--- config.mk ---
export PLATFORM = asap7
export DESIGN_NAME = elastic_shift_fifo
export DESIGN_NICKNAME = d
export VERILOG_FILES = /design/src/rtl/elastic_shift_fifo.sv
export SDC_FILE = /design/constraint.sdc
export NUM_CORES = 1
export LEC_CHECK = 0
export BUFFER_PORTS_ARGS = -buffer_cell BUFx2_ASAP7_75t_R
export CAP_MARGIN = 20
export CORE_MARGIN = 1
export CORE_UTILIZATION = 45
export CORNER = TC
export CTS_BUF_LIST = BUFx8_ASAP7_75t_R
export CTS_CLUSTER_DIAMETER = 20
export DETAILED_ROUTE_END_ITERATION = 16
export GPL_TIMING_DRIVEN = 0
export PLACE_DENSITY = 0.71
export SLEW_MARGIN = 20
export SYNTH_ARGS = -nofsm -noshare
export SYNTH_HDL_FRONTEND = slang
export SYNTH_SLANG_ARGS = --single-unit
--- constraint.sdc ---
# times in ps, capacitances in fF
create_clock -name clk -period 430 [get_ports clk]
set_input_delay 86 -clock clk [delete_from_list [all_inputs] [get_ports clk]]
set_output_delay 86 -clock clk [all_outputs]
set_load 1 [all_outputs]
--- src/rtl/elastic_shift_fifo.sv ---
// elastic_shift_fifo: multi-entry valid/ready elastic buffer. Every accepted
// word is shifted left by SHIFT (truncated to DW bits) on its way into storage.
// The head entry is presented registered; there is no flow-through path.
// Optional build macro ELASTIC_SHIFT_OVF_EN enables the sticky ovf flag, which
// records any push that loses nonzero bits off the top of the shift. When the
// macro is undefined, ovf is tied low.
module elastic_shift_fifo #(
  parameter  int DW    = 32,
  parameter  int DEPTH = 4,
  parameter  int SHIFT = 2,
  localparam int CW    = $clog2(DEPTH + 1)
) (
  input  logic          clk,
  input  logic          rstf,
  input  logic [DW-1:0] t_data,
  input  logic          t_valid,
  output logic          t_ready,
  output logic [DW-1:0] i_data,
  output logic          i_valid,
  input  logic          i_ready,
  output logic [CW-1:0] count,
  output logic          ovf
);

  localparam int            PW       = $clog2(DEPTH);
  localparam logic [CW-1:0] FULL_CNT = CW'(DEPTH);

  logic [DW-1:0] mem [DEPTH];
  logic [PW-1:0] wr_ptr;
  logic [PW-1:0] rd_ptr;
  logic          push;
  logic          pop;

  // Left shift with the upper SHIFT bits dropped and zeros filled in at the bottom.
  function automatic logic [DW-1:0] shift_word(input logic [DW-1:0] d);
    return d << SHIFT;
  endfunction

  // Flow control. When full, a pop in this cycle frees the slot for this
  // cycle's push, so t_ready follows i_ready combinationally. rstf gates
  // t_ready so that no handshake completes while reset is held.
  always_comb begin
    t_ready = rstf & ((count != FULL_CNT) | i_ready);
    i_valid = (count != '0);
    i_data  = mem[rd_ptr];
    push    = t_valid & t_ready;
    pop     = i_valid & i_ready;
  end

  // Storage write: the shifted word lands at the tail.
  always_ff @(posedge clk or negedge rstf) begin
    if (!rstf) begin
      for (int i = 0; i < DEPTH; i++) mem[i] <= '0;
    end else if (push) begin
      mem[wr_ptr] <= shift_word(t_data);
    end
  end

  // Pointers and occupancy. DEPTH is a power of two, so the pointers wrap naturally.
  always_ff @(posedge clk or negedge rstf) begin
    if (!rstf) begin
      wr_ptr <= '0;
      rd_ptr <= '0;
      count  <= '0;
    end else begin
      if (push) wr_ptr <= wr_ptr + 1'b1;
      if (pop)  rd_ptr <= rd_ptr + 1'b1;
      case ({push, pop})
        2'b10:   count <= count + 1'b1;
        2'b01:   count <= count - 1'b1;
        default: count <= count;
      endcase
    end
  end

`ifdef ELASTIC_SHIFT_OVF_EN
  logic ovf_q;

  // Detect nonzero bits in the top SHIFT positions, which the shift discards.
  // The mask form covers SHIFT == 0 (empty mask) without a zero-width slice.
  function automatic logic lost_bits(input logic [DW-1:0] d);
    logic [DW-1:0] keep;
    keep = {DW{1'b1}} >> SHIFT;
    return |(d & ~keep);
  endfunction

  // Sticky overflow: it sets on an accepted lossy word and clears only on reset.
  always_ff @(posedge clk or negedge rstf) begin
    if (!rstf)                         ovf_q <= 1'b0;
    else if (push && lost_bits(t_data)) ovf_q <= 1'b1;
  end

  assign ovf = ovf_q;
`else
  assign ovf = 1'b0;
`endif

endmodule

Yosys cells after proc, flatten, opt, wreduce, memory -nomap -nowiden
Cells that the tools add are included.
{"block": "totals", "regBits": 135, "input_bits": 36, "output_inout_bits": 38, "wordCells": 33}
{"block": "classes", "add_sub_neg": 4, "n_lt_le_gt_ge": 3, "eq_ne": 3, "mux": 7, "bitwise_logic": 6, "n_reduce_logical": 3}
{"op": "128-bit bitwise mux", "n": 1}
{"op": "32-bit two-way mux", "n": 3}
{"op": "32-bit binary-select mux with 2-bit select", "n": 1}
{"op": "32-bit demux with 2-bit select", "n": 1}
{"op": "3-bit >= comparator, second input constant", "n": 2}
{"op": "2-bit NOT with 3-bit output", "n": 2}
{"op": "3-bit case mux with 2 select lines", "n": 1}
{"op": "2-bit by 1-bit adder with 2-bit output, second input constant", "n": 2}
{"op": "3-bit by 1-bit adder with 3-bit output, second input constant", "n": 1}
{"op": "1-bit bitwise AND", "n": 3}
{"op": "3-bit by 1-bit less-than comparator with 1-bit output, second input constant", "n": 1}
{"op": "3-bit != test, second input constant", "n": 1}
{"op": "3-bit nonzero test", "n": 1}
{"op": "3-bit by 1-bit subtractor with 3-bit output, second input constant", "n": 1}
{"op": "2-bit by 1-bit equality test with 1-bit output, second input constant", "n": 1}
{"op": "2-bit equality test, second input constant", "n": 1}
{"op": "2-bit nonzero test", "n": 1}
{"op": "1-bit logical AND", "n": 1}
{"op": "1-bit bitwise OR", "n": 1}

Depth between registers and ports, before layout
Gate-level depths: netlist (run 1).
{"block": "depth", "ltp_word": 6, "depth_mapped": 7, "depth_no_buf": 4}

Least setup slack after synthesis (run 1)
No wires, ideal clock.
{"block": "synth_timing", "path_kind": "flip-flop to output port", "start": "register rd_ptr[0]", "end": "output i_data[3]", "t_arrival_ps": 189.3, "slack_ps": 154.7, "path_stages_with_launch": 7, "cell_sequence": "DFFASRHQNx1 > BUFx3 > INVx2 > BUFx2 > NAND2x1 > OA21x2 > AO21x1"}
{"block": "synth_between", "elab_chain_len": 4}
{"item": "from (decl)", "line_no": "30", "text": "logic [PW-1:0] rd_ptr;"}
{"item": "from (signal assigned)", "line_no": "67", "text": "if (pop) rd_ptr <= rd_ptr + 1'b1;"}
{"item": "2-bit NOT with 3-bit output (implied by the code)", "line_no": "45", "text": "i_data = mem[rd_ptr];"}
{"item": "32-bit binary-select mux with 2-bit select", "line_no": "45"}
{"item": "32-bit two-way mux (implied by the code) (2 in series)", "line_no": "45"}
{"item": "to (decl)", "line_no": "18", "text": "output logic [DW-1:0] i_data,"}
No other way between the ends. The select of a mux whose other input is x is not followed.

Worst setup path in the final report (run 1)
{"block": "layout_timing", "start": "register rd_ptr[0]", "end": "output i_data[23]"}
Same word-level chain as after synthesis.

==> results.json, run 1 <==
{
  "status": "completed",
  "post-place-ws_ps": 101,
  "yosys_register_bits": 127,
  "setup_viol": 0,
  "p_seq_share_pct": 34.7,
  "ctsRootBufferMaster": "BUFx8",
  "rows": 54,
  "grt_pass1_wl_mm": 3.29,
  "combPwrFrac_pct": 51.2,
  "synth_area_um2": 97.8,
  "maxSlewViolCount": 0,
  "max_clock_freq_ghz": 2.61,
  "ff2ff_path_depth": 5,
  "post_cts_resize_count": 0,
  "reg2reg_from": "count[0]",
  "vias": 6868,
  "crit_chain": "BUFx3 > INVx2 > BUFx2 > NAND2x1 > OA21x2 > AO21x1 > BUFx2",
  "final_area_um2": 116,
  "cts_tree": "done",
  "switchingPower_mw": 0.703,
  "yosys.cell_types.count": 28,
  "drtPass1Iterations": 4,
  "yosysTopAreaCellShare_pct": 49.2,
  "switching_share_pct": 35.0,
  "start_util_pct": 45.7,
  "critPathKind": "flip-flop to output port",
  "cp_max_fo": 10,
  "leakage_nw": 80.5,
  "cts_hold_buf": 0,
  "yosysWarnings": 1,
  "grt_overflow_total": 0,
  "ir_drop_uv": 5210,
  "clk_path_buf_depth": 2,
  "synth_seq_area_share_pct": 49.2,
  "synth_commonest_cells": "127 x DFFASRHQNx1, 91 x AO21x2, 65 x INVx1, 63 x NAND2x1, 63 x NOR2x1",
  "die_w_um": 16.7,
  "regToRegEndpoint": "mem[84]",
  "first_iter_violations": 221,
  "cts_setup_buffers": 0,
  "drive_gt1_share_pct": 35.8,
  "cp_data_required_time_ps": 344,
  "grt_pass1_vias": 6212,
  "cts_made_buffers": 17,
  "insertion_delay_ps": 62,
  "hold_viol_final": 0,
  "crit_slowest_cell": "DFFASRHQNx1",
  "io_pins": 74,
  "wirelength_mm": 2.10,
  "cts_sinks": 127,
  "power.density_mw_per_mm2": 17200,
  "gp_congestion": 0.557,
  "rrSetupSlack_ps": 164,
  "grt_max_degree": 50,
  "chipHeight_um": 16.7,
  "arrival_ps": 297,
  "hpwl_mm": 1.43,
  "syn_to_final_growth_pct": 19.0,
  "rsz0062_at_grt": "false",
  "drc": 0,
  "coreArea_um2": 214,
  "fin_nets": 928,
  "syn_area_per_cell_um2": 0.145,
  "vias_per_cell": 6.79,
  "period_share_pct": 89.1,
  "cp_slowest_stage_delay_ps": 55,
  "layout_min_cycle_time_ps": 383,
  "cts.clk_slew.worst_paths_ps": 15,
  "skew_ps": 3.63,
  "synth_most_common_cell": "DFFASRHQNx1",
  "end_kind": "output port",
  "p_clk_share_pct": 14.1,
  "detail_route.wl_per_cell_um": 2.08,
  "hp-class": "input port to asynchronous set/reset pin",
  "ys.flop_type": "DFFASRHQNx1",
  "startpoint_type": "flip-flop",
  "antenna_cells": 0,
  "die-area_um2": 280,
  "async_reset_ff_share_pct": 100,
  "slew_headroom_pct": 67.0,
  "yosysTopAreaCell": "DFFASRHQNx1",
  "place.port_buffers": 68,
  "synth.area.top_cells": "DFFASRHQNx1 49%, AO21x2 9.5%, NAND2x1 5.6%, NOR2x1 5.6%, AND3x1 5.5%",
  "p_int_mw": 1.30,
  "ant_nets": 0,
  "setup_ws_ps": 46.7,
  "crit_top_cell": "BUFx2",
  "synthesis.instances": 675,
  "grt_use_total_pct": 9.31,
  "max-cap-violations": 0,
  "placed_area_um2": 112,
  "htreeDepth": 4,
  "worst_slew_pin_slew_ps": 105
}
cells by family after synthesis:
group	share of synthesized area (%)
other	0.0895
AO/OA/AOI/OAI	22.7
AND/OR/NAND/NOR	17.9
buffers and inverters	9.26
flip-flops	49.2
XOR/XNOR	0.820
worst max-delay path by stage:
stage / cells after the start / startpoint / slack, ps / to
after floorplan: 6 / rd_ptr[0] / 155 / i_data[3]
after global placement: 6 / rstf / -119 / mem[68]
after detailed placement: 6 / rstf / 101 / mem[79]
after CTS: 7 / rd_ptr[0] / 46 / i_data[29]
after global routing: 7 / rd_ptr[0] / 33 / i_data[27]
final: 7 / rd_ptr[0] / 47 / i_data[23]
placed cells by master (no fill, tap or decap), drive strengths merged, types with 2 or more instances in the layout:
cell,count
AND2,2
AND3,61
AO21,151
BUF,145
DFFASRHQN,127
INV,78
NAND2,65
NOR2,63
OA21,34
OA211,33
OR2,2
TIEHI,127
TIELO,3
XNOR2,5
per-layer routing:
| metal | track usage, % | share of wire, % | up-vias | wire (um) |
|---|---|---|---|---|
| M1 | - | - | 2538 | - |
| M4 | 2.81 | 9.6 | 61 | 201 |
| M5 | 2.49 | 2.8 | 0 | 59 |
| M3 | 18.4 | 49 | 438 | 1030 |
| M6 | 0 | 0 | 0 | 0 |
| M2 | 22.1 | 39 | 3831 | 812 |
| M7 | 0 | 0 | - | 0 |
layout make-up:
cell class | count | area (um^2)
multi-input cells | 423 | 40.5
clock buffers | 19 | 3.32
inverters | 67 | 2.96
flip-flops and latches | 127 | 48.1
clock inverters | 11 | 0.642
tie cells | 130 | 5.69
well taps | 108 | 3.15
fillers | 1186 | 97.8
plain buffers | 56 | 6.09
repair buffers | 70 | 5.88
worst max-delay path, delay by kind of cell (launching register included):
family	cells	cell delay [ps]
compound gates	2	42
buf+inv	4	107
flops	1	55
simple gates	1	24
power groups by stage:
stage | clock network [mW] | logic [mW] | registers [mW]
floorplan | 0 | 0.813 | 0.692
global placement | 0 | 1.02 | 0.703
detailed placement | 0 | 1.03 | 0.704
CTS | 0.286 | 1.03 | 0.696
global route | 0.298 | 1.08 | 0.705
finish | 0.283 | 1.03 | 0.696
sequential cells by signal (all words and copies together) (netlist names):
signal / count
count: 3
mem: 120
rd_ptr: 2
wr_ptr: 2
metrics by stage:
stage | util [%] | power [mW] | setup TNS (ps) | std cells | hold WS, ps
after global placement | 52.1 | 1.72 | -13810 | 979 | 71.9
after global routing | 54.3 | 2.08 | 0 | 1011 | 29.3
final | 54.3 | 2.01 | 0 | 1011 | 32.5
after CTS | 54.3 | 2.01 | 0 | 1011 | 32.7
after floorplan | - | 1.51 | 0 | 803 | 64.8
after detailed placement | 52.5 | 1.73 | 0 | 981 | 72.1
Note: power is estimated with default switching activity, not from simulation.
==> run 2, diff against run 1 <==
CORE_MARGIN = 0.75   (was 1)
REMOVE_ABC_BUFFERS = 1   (was default)
==> run 2 against run 1 <==
Cell count decreased by 4.1%. Global-route usage decreased by 0.094 points. Critical path depth unchanged. Sequential share of layout area increased by 1.2 points. Total power decreased by 1.6%. Clock power increased by 2%. Register-to-register slack got worse by 130 ps. Count of clock-buffer cells in the layout increased by 1. Combinational power decreased by 5%.
==> results.json, run 2 (synthesis gave the netlist of run 1 again) <==
{
  "status": "completed",
  "cp_slowest_stage_delay_ps": 65,
  "post-place-ws_ps": -14.0,
  "grt_max_degree": 54,
  "crit_chain": "BUFx6f > BUFx6f > INVx6 > NAND2x1 > OA21x2 > AO21x1 > BUFx2",
  "fin_cells": 970,
  "top_register": "mem",
  "cp_max_fo": 62,
  "p_int_mw": 1.29,
  "crit_slowest_cell": "DFFASRHQNx1",
  "largestRegisters": "mem: 120 flops, count: 3 flops",
  "insertion_delay_ps": 63,
  "place.port_buffers": 68,
  "power.density_mw_per_mm2": 17500,
  "setup_ws_ps": 12.7,
  "reg2reg_from": "wr_ptr[1]",
  "startpoint_type": "flip-flop",
  "cp-startpoint": "rd_ptr[0]",
  "switching_share_pct": 34.5,
  "ctsRootBufferMaster": "BUFx8",
  "drive_gt1_share_pct": 33.1,
  "combPwrFrac_pct": 49.5,
  "wirelength_mm": 1.92,
  "vias_per_cell": 6.73,
  "grt_pass1_vias": 6086,
  "leakage_nw": 74.5,
  "first_iter_violations": 140,
  "arrival_ps": 331,
  "die-area_um2": 264,
  "io_pins": 74,
  "grt_overflow_total": 0,
  "hold_viol_final": 0,
  "vias": 6526,
  "start_util_pct": 45.7,
  "grt_pass1_wl_mm": 3.05,
  "coreArea_um2": 214,
  "period_share_pct": 97.1,
  "grt_use_total_pct": 9.22,
  "rows": 54,
  "p_seq_share_pct": 35.8,
  "cts_sinks": 127,
  "layout_min_cycle_time_ps": 417,
  "die_w_um": 16.2,
  "critPathBufInv": 4,
  "cts.clk_slew.worst_paths_ps": 16,
  "switchingPower_mw": 0.682,
  "end_kind": "output port",
  "most-common-layout-cells": "127 x DFFASRHQNx1, 127 x TIEHIx1, 91 x AO21x2, 67 x BUFx2, 66 x INVx1",
  "worst_slew_pin_slew_ps": 151,
  "drtPass1Iterations": 4,
  "skew_ps": 4.89,
  "largest_reg_flops": 120,
  "ant_nets": 0,
  "syn_to_final_growth_pct": 15.7,
  "slew_headroom_pct": 52.9,
  "clk_path_buf_depth": 2,
  "critPathKind": "flip-flop to output port",
  "max_clock_freq_ghz": 2.40,
  "fin_util_pct": 52.8,
  "p_clk_share_pct": 14.7,
  "cp_data_required_time_ps": 344,
  "critPathTopFamily": "buffers and inverters",
  "antenna_cells": 0,
  "hp-class": "input port to asynchronous set/reset pin",
  "detail_route.wl_per_cell_um": 1.98,
  "chipHeight_um": 16.2,
  "fillers": 1157,
  "gp_congestion": 0.526,
  "placed_cells": 939,
  "rsz0062_at_grt": "false",
  "ir_drop_uv": 4000,
  "cts_made_buffers": 17,
  "crit_top_cell": "BUFx6f",
  "cts_hold_buf": 0,
  "drc": 0,
  "max-cap-violations": 0,
  "cts_tree": "done",
  "htreeDepth": 4,
  "maxSlewViolCount": 0,
  "setup_viol": 0,
  "hpwl_mm": 1.18,
  "fin_nets": 887
}
run 2: cell type report:
cell class / count / area, um^2 / share of cell area (%)
Multi-Input combinational cell: 423 / 40.5 / 35.8
Sequential cell: 127 / 48.1 / 42.5
Inverter: 67 / 3.06 / 2.71
Tap cell: 108 / 3.15 / 2.78
Clock inverter: 10 / 0.583 / 0.515
Clock buffer: 20 / 3.50 / 3.09
Tie cell: 130 / 5.69 / 5.03
Timing Repair Buffer: 85 / 8.53 / 7.54
run 2: path summary, 6_finish.rpt:
path / end / slack, ps / cells after the start
max: i_data[7] / 13 / 7
min in group clk: mem[24] / 48 / 2
max in group asynchronous: mem[114] / 265 / 3
min: mem[8] / 34 / 1
max reg2reg: mem[4] / 30 / 8
min reg2reg: mem[34] / 72 / 2
run 2: what timing repair did:
action / CTS / global route
cloned: 0 / 0
gates resized for setup: 3 / 1
pin swaps: 0 / 0
setup buffers: 2 / 0
endpoints found under the setup margin: 30 / 17
run 2: power groups by stage:
stage / Clock, mW / Sequential [mW] / Combinational (mW)
2_1_floorplan: 0 / 0.736 / 0.714
3_3_place_gp: 0 / 0.762 / 0.899
3_5_place_dp: 0 / 0.726 / 0.970
4_1_cts: 0.291 / 0.708 / 0.991
5_1_grt: 0.305 / 0.718 / 1.03
6_report: 0.290 / 0.708 / 0.977
run 2: metrics by stage:
| stage | hold WS [ps] | area (um^2) | TNS [ps] | power, mW |
|---|---|---|---|---|
| after floorplan | 64.8 | 97.3 | -6440 | 1.45 |
| final | 33.9 | 113 | 0 | 1.98 |
| after global placement | 72.4 | 105 | -36202 | 1.66 |
| after global routing | 35.4 | 113 | 0 | 2.05 |
| after CTS | 38.3 | 113 | 0 | 1.99 |
| after detailed placement | 72.2 | 109 | -469 | 1.70 |
run 2: metal layers:
metal  vias up  track usage [%]  routed length, um
M7           -                0                  0
M6           0                0                  0
M5           0             2.54                 58
M4          56             3.15                185
M3         344             18.1                935
M2        3670             21.5                737
M1        2456                -                  -
==> run 3, diff against run 2 <==
ABC_AREA = 1   (was default)
==> run 3 against run 2 <==
Die area shrank 3.2%. Total power shrank 2.4%. Routed wire length shrank 5.2%. Clock skew shrank 1.1 ps. Critical path type unchanged. Highest routed layer unchanged.
==> results.json, run 3 <==
{
  "ys.flop_type": "DFFASRHQNx1",
  "yosysTopAreaCellShare_pct": 51.0,
  "coreArea_um2": 207,
  "cts_tree": "done",
  "leakage_nw": 77.9,
  "yosysWarnings": 1,
  "top_register": "mem",
  "skew_ps": 3.76,
  "gp_congestion": 0.544,
  "crit_chain": "INVx3 > AO21x1 > AO21x1 > NAND2x1 > BUFx2",
  "syn_area_per_cell_um2": 0.154,
  "grt_use_total_pct": 8.95,
  "final_area_um2": 113,
  "largest_reg_flops": 120,
  "post-place-ws_ps": -21.4,
  "largestRegisters": "mem: 120 flops, count: 3 flops",
  "vias_per_cell": 6.72,
  "grt_pass1_vias": 6061,
  "syn_to_final_growth_pct": 19.9,
  "crit_top_cell": "AO21x1",
  "crit_slowest_cell": "DFFASRHQNx1",
  "io_pins": 74,
  "period_share_pct": 96.6,
  "grt_max_degree": 61,
  "synth_seq_area_share_pct": 51.0,
  "hpwl_mm": 1.27,
  "antenna_cells": 0,
  "chipHeight_um": 16.0,
  "cts_made_buffers": 17,
  "placed_area_um2": 109,
  "insertion_delay_ps": 62,
  "critPathTopFamily": "flip-flops",
  "die-area_um2": 255,
  "cts.clk_slew.worst_paths_ps": 17,
  "cts_sinks": 127,
  "ctsRootBufferMaster": "BUFx8",
  "grt_overflow_total": 0,
  "place.port_buffers": 68,
  "tns_ps": 0,
  "worst_slew_pin_slew_ps": 112,
  "critPathBufInv": 2,
  "yosys_register_bits": 127,
  "hold_viol_final": 0,
  "slew_headroom_pct": 64.9,
  "synth_area_um2": 94.4,
  "setup_ws_ps": 14.7,
  "ant_nets": 0,
  "drtPass1Iterations": 4,
  "drc": 0,
  "setup_viol": 0,
  "ir_drop_uv": 4510,
  "layout_min_cycle_time_ps": 415,
  "cp_slowest_stage_delay_ps": 99,
  "rsz0062_at_grt": "false",
  "htreeDepth": 4,
  "critPathKind": "flip-flop to output port",
  "yosysTopAreaCell": "DFFASRHQNx1",
  "arrival_ps": 329,
  "status": "completed",
  "startpoint_type": "flip-flop",
  "most-common-layout-cells": "127 x DFFASRHQNx1, 127 x TIEHIx1, 120 x AO21x1, 98 x NAND2x1, 68 x NOR2x1",
  "power.density_mw_per_mm2": 17000,
  "end_kind": "output port",
  "grt_pass1_wl_mm": 3.00,
  "fin_nets": 845,
  "synth.area.top_cells": "DFFASRHQNx1 51%, AO21x1 11%, NAND2x1 9.1%, AOI21x1 7.8%, OA21x2 6.5%",
  "vias": 6240,
  "first_iter_violations": 150,
  "cp_max_fo": 30,
  "hp-class": "input port to asynchronous set/reset pin",
  "yosys.cell_types.count": 21,
  "synthesis.instances": 613,
  "max_clock_freq_ghz": 2.41,
  "fin_util_pct": 54.7,
  "cp_data_required_time_ps": 344,
  "detail_route.wl_per_cell_um": 1.96,
  "async_reset_ff_share_pct": 100,
  "die_w_um": 16.0,
  "drive_gt1_share_pct": 24.3,
  "start_util_pct": 45.6,
  "max-cap-violations": 0,
  "wirelength_mm": 1.82,
  "synth_commonest_cells": "127 x DFFASRHQNx1, 120 x AO21x1, 98 x NAND2x1, 68 x NOR2x1, 63 x AOI21x1",
  "clk_path_buf_depth": 2,
  "finalPower_mw": 1.93,
  "synth_most_common_cell": "DFFASRHQNx1",
  "rows": 53,
  "maxSlewViolCount": 0
}
run 3: changes by cell type after synthesis, moves of 35 or more:
cell | before | now
NAND2x1 | 63 | 98
AO21x2 | 91 | 0
INVx1 | 65 | 10
AND3x1 | 61 | 0
AO21x1 | 60 | 120
AOI21x1 | 1 | 63
run 3: layer usage:
metal	global-route usage [%]	part of all wire [%]	wire length [um]
M3	18.6	53	963
M5	2.40	2.3	42
M7	0	0	0
M2	20.3	36	654
M6	0	0	0
M4	2.44	8.7	158
run 3: cells by family after synthesis:
family	synth area share, %
other	0.0927
AND/OR/NAND/NOR	16.8
XOR/XNOR	1.02
buffers and inverters	5.30
flip-flops	51.0
AO/OA/AOI/OAI	25.8
run 3: area by class of cell:
class | instances | area, um^2
multi-input combinational | 428 | 41.1
clock inverter | 12 | 0.831
sequential | 127 | 48.1
tie | 130 | 5.69
inverter | 11 | 0.554
fill | 1057 | 93.9
timing repair buffer | 94 | 10.2
tap | 106 | 3.09
clock buffer | 20 | 3.50
run 3: worst paths after layout:
kind | from | to | slack [ps] | cells past startpoint
worst min-delay path | rstf | mem[47] | 20 | 1
min in group clk | t_data[3] | mem[69] | 49 | 3
worst max register to register | count[1] | mem[89] | 67 | 9
max in group asynchronous | rstf | mem[72] | 325 | 2
worst max-delay path | rd_ptr[0] | i_data[18] | 15 | 5
worst min register to register | mem[15] | mem[15] | 56 | 1
run 3: repair_timing:
| action | CTS | global route |
|---|---|---|
| resized for setup | 0 | 1 |
| hold buffers | 0 | 0 |
| setup buffers | 1 | 0 |
| setup endpoints to repair | 30 | 30 |
run 3: where the power goes:
group	internal, mW	switching, mW
combinational	0.475	0.410
clock	0.166	0.135
sequential	0.609	0.133
run 3: worst reg2reg max path, stage by stage, from the launching register on:
cell,delay [ps]
DFFASRHQNx1,73
AND2x4,32
AOI21x1,21
NAND2x2,24
NOR2x2,22
NAND2x2,57
BUFx16f,45
BUFx10,35
NOR2x1,19
AOI21x1,14
run 3: per-stage QoR:
| stage | instances | hold slack (ps) |
|---|---|---|
| global placement | 870 | 56.5 |
| finish | 928 | 20.4 |
| floorplan | 696 | 55.0 |
| global route | 928 | 16.8 |
| detailed placement | 895 | 57.2 |
| CTS | 928 | 18.9 |
